**src/rtl/serial_add_seq_if.sv**
```systemverilog
`default_nettype none
// ============================================================================
//  Module   : serial_add_seq_if
//  Purpose  : Request/result bundle for the bit-serial adder sequencer.
//             The master side supplies the operands and start. The slave side
//             (the sequencer) returns busy, done, sum and cout.
//  Ports    : start, a_in[WIDTH], b_in[WIDTH], cin    (master -> slave)
//             busy, done, sum[WIDTH], cout            (slave -> master)
//             ovf                                     (slave -> master,
//                                                      SERIAL_ADD_OVF_EN only)
//  Config   : SERIAL_ADD_OVF_EN adds the signed-overflow flag ovf.
//  Revision : 1.0  initial release
// ============================================================================
interface serial_add_seq_if #(
   parameter int WIDTH = 8
);
   logic             start;
   logic [WIDTH-1:0] a_in;
   logic [WIDTH-1:0] b_in;
   logic             cin;
   logic             busy;
   logic             done;
   logic [WIDTH-1:0] sum;
   logic             cout;
`ifdef SERIAL_ADD_OVF_EN
   logic             ovf;
`endif

   modport master (
      output start, a_in, b_in, cin,
`ifdef SERIAL_ADD_OVF_EN
      input  ovf,
`endif
      input  busy, done, sum, cout
   );

   modport slave (
      input  start, a_in, b_in, cin,
`ifdef SERIAL_ADD_OVF_EN
      output ovf,
`endif
      output busy, done, sum, cout
   );
endinterface
`default_nettype wire

```
**src/rtl/serial_add_seq.sv**
```systemverilog
`default_nettype none
// ============================================================================
//  Module   : serial_add_seq
//  Purpose  : Bit-serial adder sequencer built around a single full-adder
//             stage. Two WIDTH-bit operands are latched on an accepted start.
//             One bit pair is then processed per clock, LSB first. The carry is
//             registered between bits, and the sum is assembled in a shift
//             register. On the last bit the sequencer raises a one-cycle done
//             pulse, and sum/cout are held from then on.
//  Ports    : clk    - rising-edge clock
//             rst_n  - asynchronous active-low reset
//             bus    - serial_add_seq_if.slave (start, a_in, b_in, cin in;
//                      busy, done, sum, cout [, ovf] out)
//  Params   : WIDTH  - operand/sum width, legal range 2..32
//  Config   : SERIAL_ADD_OVF_EN adds the registered signed-overflow flag ovf.
//  Revision : 1.0  initial release
// ============================================================================
module serial_add_seq #(
   parameter int WIDTH = 8
) (
   input  wire logic          clk,
   input  wire logic          rst_n,
   serial_add_seq_if.slave    bus
);

   localparam int              CNT_W  = $clog2(WIDTH);
   localparam logic [CNT_W-1:0] C_LAST = CNT_W'(WIDTH - 1);
   localparam logic [CNT_W-1:0] C_ONE  = CNT_W'(1);

   typedef enum logic [1:0] {
      S_IDLE = 2'd0,
      S_RUN  = 2'd1,
      S_DONE = 2'd2
   } state_t;

   state_t             r_state, w_state_nxt;
   logic [WIDTH-1:0]   r_a, w_a_nxt;
   logic [WIDTH-1:0]   r_b, w_b_nxt;
   logic [WIDTH-1:0]   r_sum, w_sum_nxt;
   logic               r_carry, w_carry_nxt;
   logic [CNT_W-1:0]   r_cnt, w_cnt_nxt;
   logic               r_busy, w_busy_nxt;
   logic               r_done, w_done_nxt;
   logic               r_cout, w_cout_nxt;
`ifdef SERIAL_ADD_OVF_EN
   logic               r_ovf, w_ovf_nxt;
`endif

   // Single full-adder stage working on the current LSB pair
   logic w_fa_sum;
   logic w_fa_carry;

   assign w_fa_sum   = r_a[0] ^ r_b[0] ^ r_carry;
   assign w_fa_carry = (r_a[0] & r_b[0]) | (r_a[0] & r_carry) | (r_b[0] & r_carry);

   // State and datapath registers
   always_ff @(posedge clk or negedge rst_n) begin
      if (!rst_n) begin
         r_state <= S_IDLE;
         r_a     <= '0;
         r_b     <= '0;
         r_sum   <= '0;
         r_carry <= 1'b0;
         r_cnt   <= '0;
         r_busy  <= 1'b0;
         r_done  <= 1'b0;
         r_cout  <= 1'b0;
`ifdef SERIAL_ADD_OVF_EN
         r_ovf   <= 1'b0;
`endif
      end else begin
         r_state <= w_state_nxt;
         r_a     <= w_a_nxt;
         r_b     <= w_b_nxt;
         r_sum   <= w_sum_nxt;
         r_carry <= w_carry_nxt;
         r_cnt   <= w_cnt_nxt;
         r_busy  <= w_busy_nxt;
         r_done  <= w_done_nxt;
         r_cout  <= w_cout_nxt;
`ifdef SERIAL_ADD_OVF_EN
         r_ovf   <= w_ovf_nxt;
`endif
      end
   end

   // Next-state and next-output logic
   always_comb begin
      w_state_nxt = r_state;
      w_a_nxt     = r_a;
      w_b_nxt     = r_b;
      w_sum_nxt   = r_sum;
      w_carry_nxt = r_carry;
      w_cnt_nxt   = r_cnt;
      w_busy_nxt  = r_busy;
      w_done_nxt  = 1'b0;          // done is a pulse and never holds by itself
      w_cout_nxt  = r_cout;
`ifdef SERIAL_ADD_OVF_EN
      w_ovf_nxt   = r_ovf;
`endif

      case (r_state)
         // DONE behaves like IDLE for acceptance, so a start held high
         // chains straight into the next add without an idle cycle.
         S_IDLE, S_DONE: begin
            if (bus.start) begin
               w_a_nxt     = bus.a_in;
               w_b_nxt     = bus.b_in;
               w_carry_nxt = bus.cin;
               w_cnt_nxt   = '0;
               w_busy_nxt  = 1'b1;
               w_state_nxt = S_RUN;
            end else begin
               w_state_nxt = S_IDLE;
            end
         end

         // start is not looked at here, so requests during RUN are ignored.
         S_RUN: begin
            w_a_nxt     = {1'b0, r_a[WIDTH-1:1]};
            w_b_nxt     = {1'b0, r_b[WIDTH-1:1]};
            w_sum_nxt   = {w_fa_sum, r_sum[WIDTH-1:1]};
            w_carry_nxt = w_fa_carry;
            if (r_cnt == C_LAST) begin
               w_cnt_nxt   = '0;
               w_busy_nxt  = 1'b0;
               w_done_nxt  = 1'b1;
               w_cout_nxt  = w_fa_carry;
`ifdef SERIAL_ADD_OVF_EN
               // r_carry is the carry into the MSB on this last bit.
               w_ovf_nxt   = r_carry ^ w_fa_carry;
`endif
               w_state_nxt = S_DONE;
            end else begin
               w_cnt_nxt   = r_cnt + C_ONE;
            end
         end

         default: begin
            w_state_nxt = S_IDLE;
            w_busy_nxt  = 1'b0;
         end
      endcase
   end

   assign bus.busy = r_busy;
   assign bus.done = r_done;
   assign bus.sum  = r_sum;
   assign bus.cout = r_cout;
`ifdef SERIAL_ADD_OVF_EN
   assign bus.ovf  = r_ovf;
`endif

endmodule
`default_nettype wire
```
**src/flat_wrapper.sv**
```systemverilog
// flat-port wrapper written by rule: the top's interface ports become plain ports
module serial_add_seq_flat 
#(
   parameter int WIDTH = 8
)
  (clk, rst_n, bus_start, bus_a_in, bus_b_in, bus_cin, bus_busy, bus_done, bus_sum, bus_cout);
  serial_add_seq_if #(.WIDTH(WIDTH)) bus_i ();
  input  wire logic clk;
  input  wire logic rst_n;
  input wire logic [$bits(bus_i.start)-1:0] bus_start;
  input wire logic [$bits(bus_i.a_in)-1:0] bus_a_in;
  input wire logic [$bits(bus_i.b_in)-1:0] bus_b_in;
  input wire logic [$bits(bus_i.cin)-1:0] bus_cin;
  output wire logic [$bits(bus_i.busy)-1:0] bus_busy;
  output wire logic [$bits(bus_i.done)-1:0] bus_done;
  output wire logic [$bits(bus_i.sum)-1:0] bus_sum;
  output wire logic [$bits(bus_i.cout)-1:0] bus_cout;
  assign bus_i.start = bus_start;
  assign bus_i.a_in = bus_a_in;
  assign bus_i.b_in = bus_b_in;
  assign bus_i.cin = bus_cin;
  assign bus_busy = bus_i.busy;
  assign bus_done = bus_i.done;
  assign bus_sum = bus_i.sum;
  assign bus_cout = bus_i.cout;
  serial_add_seq #(.WIDTH(WIDTH)) u_core (.clk(clk), .rst_n(rst_n), .bus(bus_i));
endmodule
```
**config.mk**
```make
export PLATFORM = ihp-sg13g2
export DESIGN_NAME = serial_add_seq_flat
export DESIGN_NICKNAME = d
export VERILOG_FILES = /design/src/rtl/serial_add_seq_if.sv /design/src/rtl/serial_add_seq.sv /design/src/flat_wrapper.sv
export SDC_FILE = /design/constraint.sdc
export NUM_CORES = 1
export LEC_CHECK = 0
export BUFFER_PORTS_ARGS = -buffer_cell sg13g2_buf_2
export CAP_MARGIN = 10
export CORE_MARGIN = 22
export CORE_UTILIZATION = 54
export CTS_CLUSTER_DIAMETER = 100
export DETAILED_ROUTE_END_ITERATION = 12
export PLACE_DENSITY = 0.77
export SYNTH_ARGS = -nofsm -noshare
export SYNTH_HDL_FRONTEND = slang
export SYNTH_SLANG_ARGS = --single-unit
export TNS_END_PERCENT = 20
```
**constraint.sdc**
```tcl
create_clock -name clk -period 1.15 [get_ports clk]
set_input_delay 0.23 -clock clk [delete_from_list [all_inputs] [get_ports clk]]
set_output_delay 0.23 -clock clk [all_outputs]
set_load 0.01 [all_outputs]
```
==> out/metrics.yaml, run 1 <==
clock_tree:
  cts.sink_count: 33
  cts.repair.resized: 0
  skew_pair_late_insertion_delay_ns: 0.22
  cts_buffers: 9
  clk_transition_reported_paths_ns: 0.04
  clockRootBuffer: "sg13g2_buf_4"
  post_cts_hold_buffer_count: 0
  cts_tree: "done"
  clock_path_buffers: 2
  cts.htree.levels: 3
  post_cts.repair.setup_buffers: 0
drt:
  wl_metal2_mm: 2.49
  drt_iter0_drc: 39
  routed-wl-metal3_mm: 1.76
  wire_per_inst_um: 26.1
  drt_drc: 0
  drt_antenna_net_count: 0
  dr_total_vias: 912
  dr.pass1.iters: 4
  wl_metal4_um: 6
  totalWireLength_mm: 4.26
  routed_via_density: 5.60
timing:
  sum_of_negative_setup_slack_ns: 0
  drv_fanout: 0
  maxClockFrequency_ghz: 0.993
  layout_worst_path_cycle_share_pct: 87.6
  timing.max_slew.rel_slack_pct: 91.4
  min_period_ns: 1.01
  finalSetupViolations: 0
  count_of_endpoints_failing_hold_in_the_final_timing_report: 0
  rsz_0062_raised_after_global_routing: "false"
  slew_viol_final: 0
  finalClockSkew_ns: 0.00354
  worst-slew-pin-transition_ns: 0.217
floorplan:
  number_of_i_o_pins: 31
  die_h_um: 116
  die_area_um2: 13400
  rows: 18
  core_area_um2: 4830
  nWellTaps: 0
  die_x_um: 116
  initial_utilization_pct: 57.2
synthesis:
  synth_cell_types: 22
  dominant_combinational_cell_family_by_area_after_synthesis: "multiplexers"
  yosysWarnings: 1
  synthesis.area_um2: 2770
  ys_seq_area_share_pct: 58.5
  synth_compound_gate_area_share_pct: 3.54
  postSynthCellCount: 110
  synth.area.mux_share_pct: 26.8
  synth.net_count: 130
  synth_seq_cells: 33
  postSynthAreaPerCell_um2: 25.1
  xor_xnor_portion_of_the_synthesized_cell_area_pct: 1.05
  synth_simple_gate_area_share_pct: 5.58
layout:
  final.fill_count: 232
  final_net_count: 178
  insertedDiodeCount: 0
  layout-area-overhead-vs-synth_pct: 15.2
  drive_gt1_share_pct: 30.7
  final_cell_area_um2: 3190
power:
  post-layout-total-power_uw: 4290
  vdd_ir_drop_max_v: 0.0143
  clock_power_share_pct: 13.3
  power.leakage_uw: 0.125
  power.sequential.fraction_pct: 56.6
  power-per-cell-area_nw_per_um2: 1350
  power_switching_uw: 949
  power_switching_share_pct: 22.1
  combPwrFrac_pct: 30.1
  internal_power_uw: 3350
place:
  placedInstanceArea_um2: 3020
  port-buffer-count: 30
  hpwl_mm: 3.38
  gpl_wtd_cong: 0.514
global_route:
  grt_use_total_pct: 4.83
  first_global_vias: 1064
  pin_count_of_the_biggest_net_entering_global_routing: 9
  antenna_violations_before_repair: 0
  remaining_global_route_overflow: 0
  grt_first_pass_wirelength_mm: 6.96
setup_path:
  critPathMostFrequentCell: "sg13g2_buf_1"
  cpPeakStageDelay_ns: 0.23
  timing.critical_path.max_delay_family: "buffers and inverters"
  critical_path_arrival_ns: 1.09
  path_cells: "nand2b_1 > buf_1 > buf_1 > o21ai_1"
  cp.buffers_inverters: 2
  worst_setup_path_start_kind: "flop"
  kind_of_capture_point_of_the_worst_setup_path: "flop"
  critical_path_class: "flop to flop"
  crit_path_top_delay_cell: "sg13g2_dfrbpq_1"
  path_max_fanout: 8
  worstPathRequired_ns: 1.24
run:
  maxCapViolations: 0
outcome:
  run_status: "finished, final reports clean"
min_path:
  worst_min_delay_path_class: "primary input to flop"
==> area by class of cell <==
cell class	instances	area (um2)	area share, %
Sequential cell	33	1620	50.7
Clock buffer	9	131	4.10
Clock inverter	7	38.1	1.20
Inverter	2	10.9	0.342
Multi-Input combinational cell	69	1020	32.1
Timing Repair Buffer	43	368	11.6
==> path summary, 6_finish.rpt <==
kind | start | endpoint | slack [ns] | depth (start not counted)
setup / recovery | u_core.r_state[0]$_DFFE_PN0P_ | u_core.bus.sum[7]$_DFFE_PN0P_ | 0.14 | 4
hold reg to reg | u_core.r_b[7]$_DFFE_PN0P_ | u_core.r_b[7]$_DFFE_PN0P_ | 0.29 | 2
min in group asynchronous | rst_n | u_core.bus.done$_DFF_PN0_ | 0.25 | 1
max in group asynchronous | rst_n | u_core.bus.sum[4]$_DFFE_PN0P_ | 0.61 | 2
setup reg to reg | u_core.r_state[0]$_DFFE_PN0P_ | u_core.bus.sum[7]$_DFFE_PN0P_ | 0.14 | 4
hold / removal | bus_a_in[7] | u_core.r_a[7]$_DFFE_PN0P_ | 0.19 | 3
==> power groups by stage <==
stage / clock network, uW / logic (uW) / registers [uW]
2_1_floorplan: 0 / 1050 / 2430
3_3_place_gp: 0 / 1260 / 2440
3_5_place_dp: 0 / 1300 / 2450
4_1_cts: 590 / 1310 / 2440
5_1_grt: 638 / 1410 / 2480
6_report: 573 / 1290 / 2430
==> sequential cells by signal, indices dropped and copies added, names as in the netlist <==
| register | flops |
|---|---|
| u_core.bus.busy | 1 |
| u_core.bus.done | 1 |
| u_core.r_cnt | 3 |
| u_core.r_state | 2 |
| u_core.bus.cout | 1 |
| u_core.bus.sum | 8 |
| u_core.r_b | 8 |
| u_core.r_carry | 1 |
| u_core.r_a | 8 |
==> cells by family (layout without fill, tap and decap cells) <==
family                    after synthesis  count (layout)
AOI/OAI and AO/OA                      10              10
buffers and inverters                   8              61
and+or+nand+nor                        17              17
xor gates and xnor gates                2               2
DFF                                    33              33
muxes                                  40              40
==> tightest hold or removal path, cell delays in order <==
cell	delay (ns)
sg13g2_buf_2	0.06
sg13g2_inv_1	0.03
sg13g2_o21ai_1	0.05
==> placed cells by master (no fill, tap or decap) <==
cell / n
sg13g2_dfrbpq_1: 33
sg13g2_mux2_1: 32
sg13g2_buf_2: 31
sg13g2_buf_1: 12
sg13g2_inv_1: 9
sg13g2_buf_4: 9
sg13g2_mux2_2: 8
sg13g2_nor2_1: 5
sg13g2_o21ai_1: 5
sg13g2_nand3_1: 4
sg13g2_a21oi_1: 3
sg13g2_a21o_1: 2
sg13g2_nand2_1: 2
sg13g2_nand2b_1: 1
sg13g2_nand2b_2: 1
sg13g2_nor2b_1: 1
sg13g2_nor2b_2: 1
sg13g2_nor3_1: 1
sg13g2_nand3b_1: 1
sg13g2_xor2_1: 1
sg13g2_xnor2_1: 1
==> metal layers <==
metal	global-route usage (%)	part of all wire, %
Metal2	12.9	58
Metal3	7.16	41
Metal4	0	0.14
Metal5	0	0
==> synth_stat cells <==
cell type,n,area [um2]
sg13g2_a21o_1,2,25.4
sg13g2_a21oi_1,3,27.2
sg13g2_buf_16,1,45.4
sg13g2_buf_2,2,18.1
sg13g2_buf_4,2,29.0
sg13g2_buf_8,1,23.6
sg13g2_dfrbpq_1,33,1620
sg13g2_inv_1,2,10.9
sg13g2_mux2_1,32,581
sg13g2_mux2_2,8,160
sg13g2_nand2_1,2,14.5
sg13g2_nand2b_1,1,9.07
sg13g2_nand2b_2,1,14.5
sg13g2_nand3_1,4,36.3
sg13g2_nand3b_1,1,12.7
sg13g2_nor2_1,5,36.3
sg13g2_nor2b_1,1,9.07
sg13g2_nor2b_2,1,12.7
sg13g2_nor3_1,1,9.07
sg13g2_o21ai_1,5,45.4
sg13g2_xnor2_1,1,14.5
sg13g2_xor2_1,1,14.5
==> stage by stage <==
step	std cells	hold slack, ns	worst slack, ns	utilization [%]
after CTS	163	0.181	0.128	65.9
final	163	0.186	0.143	65.9
after global routing	163	0.186	0.0593	65.9
after floorplan	110	0.266	0.313	-
after detailed placement	147	0.283	0.135	62.4
after global placement	147	0.279	0.163	62.4
Note: power is estimated with default switching activity, not from simulation.
==> run 2: changes to the inputs <==
--- a/config.mk
+++ b/config.mk
@@ -8,10 +8,10 @@
 export BUFFER_PORTS_ARGS = -buffer_cell sg13g2_buf_2
 export CAP_MARGIN = 10
 export CORE_MARGIN = 22
-export CORE_UTILIZATION = 54
+export CORE_UTILIZATION = 56
 export CTS_CLUSTER_DIAMETER = 100
 export DETAILED_ROUTE_END_ITERATION = 12
-export PLACE_DENSITY = 0.77
+export PLACE_DENSITY = 0.8
 export SYNTH_ARGS = -nofsm -noshare
 export SYNTH_HDL_FRONTEND = slang
 export SYNTH_SLANG_ARGS = --single-unit
==> constraint.sdc (replaced) <==
create_clock -name clk -period 1.2 [get_ports clk]
set_input_delay 0.24 -clock clk [delete_from_list [all_inputs] [get_ports clk]]
set_output_delay 0.24 -clock clk [all_outputs]
set_load 0.01 [all_outputs]
==> out/metrics.yaml, run 2 (synthesis results as in run 1) <==
setup_path:
  cp.buffers_inverters: 1  # -1
  worst_setup_path_start_kind: "flop"
  crit_path_top_delay_cell: "sg13g2_dfrbpq_1"
  path_max_fanout: 6  # -2
  critical_path_class: "flop to flop"
  cpPeakStageDelay_ns: 0.23  # about the same
  path_cells: "nand2b_2 > buf_1 > mux2_2 > mux2_1"
  critical_path_arrival_ns: 1.07  # -0.02 ns
  timing.critical_path.max_delay_family: "multiplexers"
  kind_of_capture_point_of_the_worst_setup_path: "flop"
  worstPathRequired_ns: 1.30  # +0.06 ns
layout:
  layout-area-overhead-vs-synth_pct: 15.6
  insertedDiodeCount: 0  # unchanged
  layout_commonest_cell: "sg13g2_dfrbpq_1"
  drive_gt1_share_pct: 31.9  # +1.2 points
  final_cell_area_um2: 3200  # +0.28%
  final_net_count: 178  # unchanged
  layout_common_cells: "sg13g2_dfrbpq_1 (33), sg13g2_mux2_1 (32), sg13g2_buf_2 (32)"
  final.fill_count: 240  # +3.4%
global_route:
  antenna_violations_before_repair: 0  # unchanged
  global_route.peak_usage_layer: "Metal2"
  groute.layer.metal4.usage_pct: 0  # unchanged
  grt_util_metal2_pct: 14.7  # +1.8 points
  remaining_global_route_overflow: 0  # unchanged
  grt_use_total_pct: 5.23  # +0.41 points
  grt_first_pass_wirelength_mm: 6.86  # -1.4%
  first_global_vias: 1024  # -3.8%
  pin_count_of_the_biggest_net_entering_global_routing: 9  # unchanged
  metal3_usage_pct: 7.24  # +0.080 points
clock_tree:
  cts.sink_count: 33  # unchanged
  post_cts_hold_buffer_count: 0  # unchanged
  cts_buffers: 9  # unchanged
  clk_transition_reported_paths_ns: 0.04  # about the same
  post_cts.repair.setup_buffers: 0  # unchanged
  cts.repair.resized: 0  # unchanged
  skew_pair_late_insertion_delay_ns: 0.22  # about the same
  cts_tree: "done"
  clockRootBuffer: "sg13g2_buf_4"
  clock_path_buffers: 2  # unchanged
  cts.htree.levels: 3  # unchanged
timing:
  min_period_ns: 0.966  # -0.0415 ns
  count_of_endpoints_failing_hold_in_the_final_timing_report: 0  # unchanged
  sum_of_negative_setup_slack_ns: 0  # unchanged
  worst-slew-pin-transition_ns: 0.229  # +0.0122 ns
  finalClockSkew_ns: 0.00463  # +0.00109 ns
  layout_worst_path_cycle_share_pct: 80.5  # -7.1 points
  drv_fanout: 0  # unchanged
  finalSetupViolations: 0  # unchanged
  maxClockFrequency_ghz: 1.04  # +4.3%
  timing.max_slew.rel_slack_pct: 90.9  # -0.49 points
  rsz_0062_raised_after_global_routing: "false"
  slew_viol_final: 0  # unchanged
drt:
  drt_iter0_drc: 40  # +2.6%
  totalWireLength_mm: 4.51  # +5.9%
  wire_per_inst_um: 27.7  # +5.9%
  drt_drc: 0  # unchanged
  routed_via_density: 5.88  # +5.2%
  dr_total_vias: 959  # +5.2%
  dr.pass1.iters: 6  # +2
  drt_antenna_net_count: 0  # unchanged
outcome:
  run_status: "finished, final reports clean"
floorplan:
  number_of_i_o_pins: 31  # unchanged
  rows: 18  # unchanged
  die_x_um: 114  # -1.1%
  initial_utilization_pct: 58.0  # +0.78 points
  die_h_um: 114  # -1.1%
  nWellTaps: 0  # unchanged
  die_area_um2: 13100  # -2.2%
  core_area_um2: 4770  # -1.4%
power:
  vdd_ir_drop_max_v: 0.00825  # -42%
  power.leakage_uw: 0.115  # -7.7%
  power-per-cell-area_nw_per_um2: 1300  # -3.6%
  post-layout-total-power_uw: 4150  # -3.3%
run:
  maxCapViolations: 0  # unchanged
place:
  hpwl_mm: 3.46  # +2.4%
  port-buffer-count: 30  # unchanged
  gpl_wtd_cong: 0.484  # -5.8%
  placedInstanceArea_um2: 3030  # +0.30%
min_path:
  worst_min_delay_path_class: "primary input to flop"
run 2: per-stage QoR:
step           setup WS [ns]  std cells  hold WS, ns  util (%)
2_1_floorplan          0.363        110        0.266         -
3_3_place_gp           0.232        147        0.279      63.5
3_5_place_dp           0.224        147        0.289      63.5
4_1_cts                0.228        163        0.206      67.0
5_1_grt                0.167        163        0.202      67.0
6_report               0.234        163        0.209      67.0
run 2: path summary, 6_finish.rpt:
check | start | to | slack, ns | cells past startpoint
max in group asynchronous | rst_n | u_core.r_b[3]$_DFFE_PN0P_ | 0.66 | 2
worst min-delay path | bus_b_in[7] | u_core.r_b[7]$_DFFE_PN0P_ | 0.21 | 3
worst min register to register | u_core.bus.sum[7]$_DFFE_PN0P_ | u_core.bus.sum[7]$_DFFE_PN0P_ | 0.29 | 2
worst max-delay path | u_core.r_state[0]$_DFFE_PN0P_ | u_core.r_b[6]$_DFFE_PN0P_ | 0.23 | 4
min in group asynchronous | rst_n | u_core.bus.busy$_DFFE_PN0P_ | 0.24 | 1
worst max register to register | u_core.r_state[0]$_DFFE_PN0P_ | u_core.r_b[6]$_DFFE_PN0P_ | 0.23 | 4
run 2: cell type report:
| class | instances | area, um2 | share of cell area, % |
|---|---|---|---|
| timing repair buffer | 43 | 377 | 11.8 |
| sequential | 33 | 1620 | 50.6 |
| inverter | 2 | 10.9 | 0.341 |
| clock inverter | 7 | 38.1 | 1.19 |
| multi-input combinational | 69 | 1020 | 32.0 |
| clock buffer | 9 | 131 | 4.09 |
run 2: worst register-to-register path: stages (launching register included):
cell             delay (ns)
sg13g2_dfrbpq_1        0.23
sg13g2_nand2b_2        0.14
sg13g2_buf_1           0.16
sg13g2_mux2_2          0.21
sg13g2_mux2_1          0.11
run 2: routing by layer:
metal   vias up  wire [um]  part of all wire (%)
Metal1      518          -                     -
Metal2      424       2540                    56
Metal3       15       1880                    42
Metal4        2         62                   1.4
Metal5        -         28                  0.62
run 2: where the power goes:
part	internal [uW]	switching (uW)
registers	2140	199
logic	789	470
clock network	292	264
total	3220	932
==> run 3: changes to the inputs <==
--- a/config.mk
+++ b/config.mk
@@ -5,13 +5,14 @@
 export SDC_FILE = /design/constraint.sdc
 export NUM_CORES = 1
 export LEC_CHECK = 0
+export ABC_AREA = 1
 export BUFFER_PORTS_ARGS = -buffer_cell sg13g2_buf_2
 export CAP_MARGIN = 10
 export CORE_MARGIN = 22
-export CORE_UTILIZATION = 56
+export CORE_UTILIZATION = 55
 export CTS_CLUSTER_DIAMETER = 100
 export DETAILED_ROUTE_END_ITERATION = 12
-export PLACE_DENSITY = 0.8
+export PLACE_DENSITY = 0.78
 export SYNTH_ARGS = -nofsm -noshare
 export SYNTH_HDL_FRONTEND = slang
 export SYNTH_SLANG_ARGS = --single-unit
==> constraint.sdc (replaced) <==
create_clock -name clk -period 0.9 [get_ports clk]
set_input_delay 0.18 -clock clk [delete_from_list [all_inputs] [get_ports clk]]
set_output_delay 0.18 -clock clk [all_outputs]
set_load 0.01 [all_outputs]
==> out/metrics.yaml, run 3 <==
synthesis:
  synth_cell_types: 15  # -32%
  synth.area.mux_share_pct: 0.643  # -26 points
  postSynthCellCount: 174  # +58%
  synthesis.area_um2: 2820  # +2.0%
  synthMostInstantiatedCell: "sg13g2_nand2_1"
  post_synth_most_frequent_cells: "sg13g2_nand2_1 (37), sg13g2_dfrbpq_1 (33), sg13g2_o21ai_1 (25)"
  synth_top_cell_area_share_pct: 57.3  # -1.2 points
  synth_simple_gate_area_share_pct: 23.1  # +18 points
  synthDominantAreaCellType: "sg13g2_dfrbpq_1"
  dominant_combinational_cell_family_by_area_after_synthesis: "simple AND/OR/NAND/NOR gates"
  synth.net_count: 194  # +49%
  xor_xnor_portion_of_the_synthesized_cell_area_pct: 0  # -1.0 points
  postSynthAreaPerCell_um2: 16.2  # -35%
  synth_seq_cells: 33  # unchanged
  synth_compound_gate_area_share_pct: 9.32  # +5.8 points
  netlist_top_cells_area: "sg13g2_dfrbpq_1 (57%), sg13g2_nand2_1 (9.5%), sg13g2_o21ai_1 (8.0%), sg13g2_nand3_1 (6.4%), sg13g2_nand2b_1 (4.8%)"
  ys_seq_area_share_pct: 57.3  # -1.2 points
  yosysWarnings: 1  # unchanged
  synthFlopType: "sg13g2_dfrbpq_1"
timing:
  rsz_0062_raised_after_global_routing: "true"
  maxClockFrequency_ghz: 1.16  # +12%
  worst-slew-pin-transition_ns: 0.162  # -0.0665 ns
  finalClockSkew_ns: 0.00383  # -0.000797 ns
  slew_viol_final: 0  # unchanged
  timing.max_slew.rel_slack_pct: 93.5  # +2.7 points
  min_period_ns: 0.865  # -0.101 ns
  finalSetupViolations: 0  # unchanged
  count_of_endpoints_failing_hold_in_the_final_timing_report: 0  # unchanged
  finalWorstSetupSlack_ns: 0.0351  # -0.199 ns
  sum_of_negative_setup_slack_ns: 0  # unchanged
  layout_worst_path_cycle_share_pct: 96.1  # +16 points
  drv_fanout: 0  # unchanged
setup_path:
  kind_of_capture_point_of_the_worst_setup_path: "flop"
  critical_path.reg2reg.startpoint: "u_core.r_state[0]$_DFFE_PN0P_"
  cpPeakStageDelay_ns: 0.20  # -0.03 ns
  critical_path_class: "flop to flop"
  critical_path_arrival_ns: 0.95  # -0.12 ns
  path_max_fanout: 7  # +1
  critPathMostFrequentCell: "sg13g2_nand2_2"
  worst_setup_path_start_kind: "flop"
  crit_path_top_delay_cell: "sg13g2_dfrbpq_2"
  crit_start: "u_core.r_state[0]$_DFFE_PN0P_"
  worstPathRequired_ns: 0.99  # -0.31 ns
  path_cells: "inv_2 > nand2_2 > nand2_2 > buf_2 > nand3_1 > o21ai_1"
outcome:
  run_status: "finished, final reports clean"
global_route:
  first_global_vias: 1315  # +28%
  grt_first_pass_wirelength_mm: 8.07  # +18%
  pin_count_of_the_biggest_net_entering_global_routing: 9  # unchanged
  antenna_violations_before_repair: 0  # unchanged
  remaining_global_route_overflow: 0  # unchanged
  grt_use_total_pct: 5.43  # +0.20 points
power:
  vdd_ir_drop_max_v: 0.0123  # +49%
  power-per-cell-area_nw_per_um2: 1760  # +36%
  power.leakage_uw: 0.114  # -1.3%
  post-layout-total-power_uw: 5860  # +41%
clock_tree:
  cts_tree: "done"
  skew_pair_late_insertion_delay_ns: 0.22  # about the same
  clock_path_buffers: 2  # unchanged
  clockRootBuffer: "sg13g2_buf_4"
  cts.htree.levels: 3  # unchanged
  clk_transition_reported_paths_ns: 0.04  # about the same
  cts.sink_count: 33  # unchanged
  cts_buffers: 9  # unchanged
min_path:
  holdCritStartpoint: "bus_a_in[7]"
  worst_min_delay_path_class: "primary input to flop"
layout:
  fin_util_pct: 68.4  # +1.4 points
  layout-area-overhead-vs-synth_pct: 17.9
  drive_gt1_share_pct: 24.5  # -7.4 points
  final_net_count: 248  # +39%
  insertedDiodeCount: 0  # unchanged
  layout_common_cells: "sg13g2_nand2_1 (37), sg13g2_buf_2 (37), sg13g2_dfrbpq_1 (32)"
  final.fill_count: 253  # +5.4%
floorplan:
  die_h_um: 116  # +1.2%
  core_area_um2: 4870  # +2.1%
  die_area_um2: 13400  # +2.4%
  die_x_um: 116  # +1.2%
  rows: 18  # unchanged
  number_of_i_o_pins: 31  # unchanged
  initial_utilization_pct: 58.0  # about the same
  nWellTaps: 0  # unchanged
place:
  gpl_wtd_cong: 0.514  # +6.1%
  hpwl_mm: 3.78  # +9.1%
  dp_slack_ns: 0.00447  # -0.220 ns
  port-buffer-count: 30  # unchanged
drt:
  dr_total_vias: 1280  # +33%
  wl_metal2_mm: 2.86  # +13%
  dr.pass1.iters: 4  # -2
  drt_drc: 0  # unchanged
  routed_via_density: 5.49  # -6.6%
  drt_iter0_drc: 55  # +38%
  wire_per_inst_um: 21.6  # -22%
  routed-wl-metal3_mm: 2.00  # +6.5%
  totalWireLength_mm: 5.03  # +11%
  wl_metal4_um: 155  # +150%
  drt_antenna_net_count: 0  # unchanged
run:
  maxCapViolations: 0  # unchanged
==> run 3: changes by cell type in the layout (fill, tap and decap cells not counted), sizes merged, moves of 7 or more <==
cell	before	now
buf	52	59
inv	9	32
mux2	40	1
nand2	2	40
nand2b	2	15
nand3	4	20
o21ai	5	25
==> run 3: final timing paths <==
| check | to | slack (ns) | cells past startpoint |
|---|---|---|---|
| max | u_core.r_b[2]$_DFFE_PN0P_ | 0.04 | 6 |
| min | u_core.r_a[7]$_DFFE_PN0P_ | 0.13 | 3 |
| max reg2reg | u_core.r_b[2]$_DFFE_PN0P_ | 0.04 | 6 |
| min reg2reg | u_core.r_a[7]$_DFFE_PN0P_ | 0.29 | 2 |
| max in group asynchronous | u_core.r_b[2]$_DFFE_PN0P_ | 0.48 | 2 |
| min in group asynchronous | u_core.r_b[1]$_DFFE_PN0P_ | 0.19 | 1 |
==> run 3: metal layers <==
layer	GRT usage, %	part of all wire, %
Metal2	14.7	57
Metal3	7.89	40
Metal4	0	3.1
Metal5	0	0.14
==> run 3: through the flow <==
stage | hold slack (ns) | instance area [um2] | std cells
final | 0.135 | 3330 | 233
after floorplan | 0.266 | 2820 | 174
after global placement | 0.286 | 3100 | 214
after global routing | 0.128 | 3330 | 233
after detailed placement | 0.284 | 3100 | 214
after CTS | 0.126 | 3270 | 230
==> run 3: kinds of logic after synthesis <==
family,Yosys count
compound gates,29
buf+inv,32
flops,33
mux,1
simple gates,79
==> run 3: worst max-delay path: cells and delay by family (launching register included) <==
kind	cells	cell delay [ns]
AOI/OAI and AO/OA	1	0.06
DFF	1	0.20
buffers and inverters	2	0.20
and+or+nand+nor	3	0.28
==> run 3: power by group <==
part | internal (uW) | switching, uW
Sequential | 2950 | 215
Clock | 389 | 363
Combinational | 807 | 1130
Total | 4150 | 1710
==> run 3: area by class of cell <==
class                      instances  area (um2)  area share [%]
timing repair buffer              50         468            14.1
clock buffer                       9         131            3.93
multi-input combinational        109         933            28.0
inverter                          25         140            4.20
sequential                        33        1620            48.6
clock inverter                     7        38.1            1.15
==> run 3: what timing repair did <==
| item | in CTS | in global routing |
|---|---|---|
| setup buffers | 0 | 3 |
| setup endpoints to repair | 0 | 16 |
| hold buffers | 0 | 0 |
| gates resized for setup | 0 | 9 |
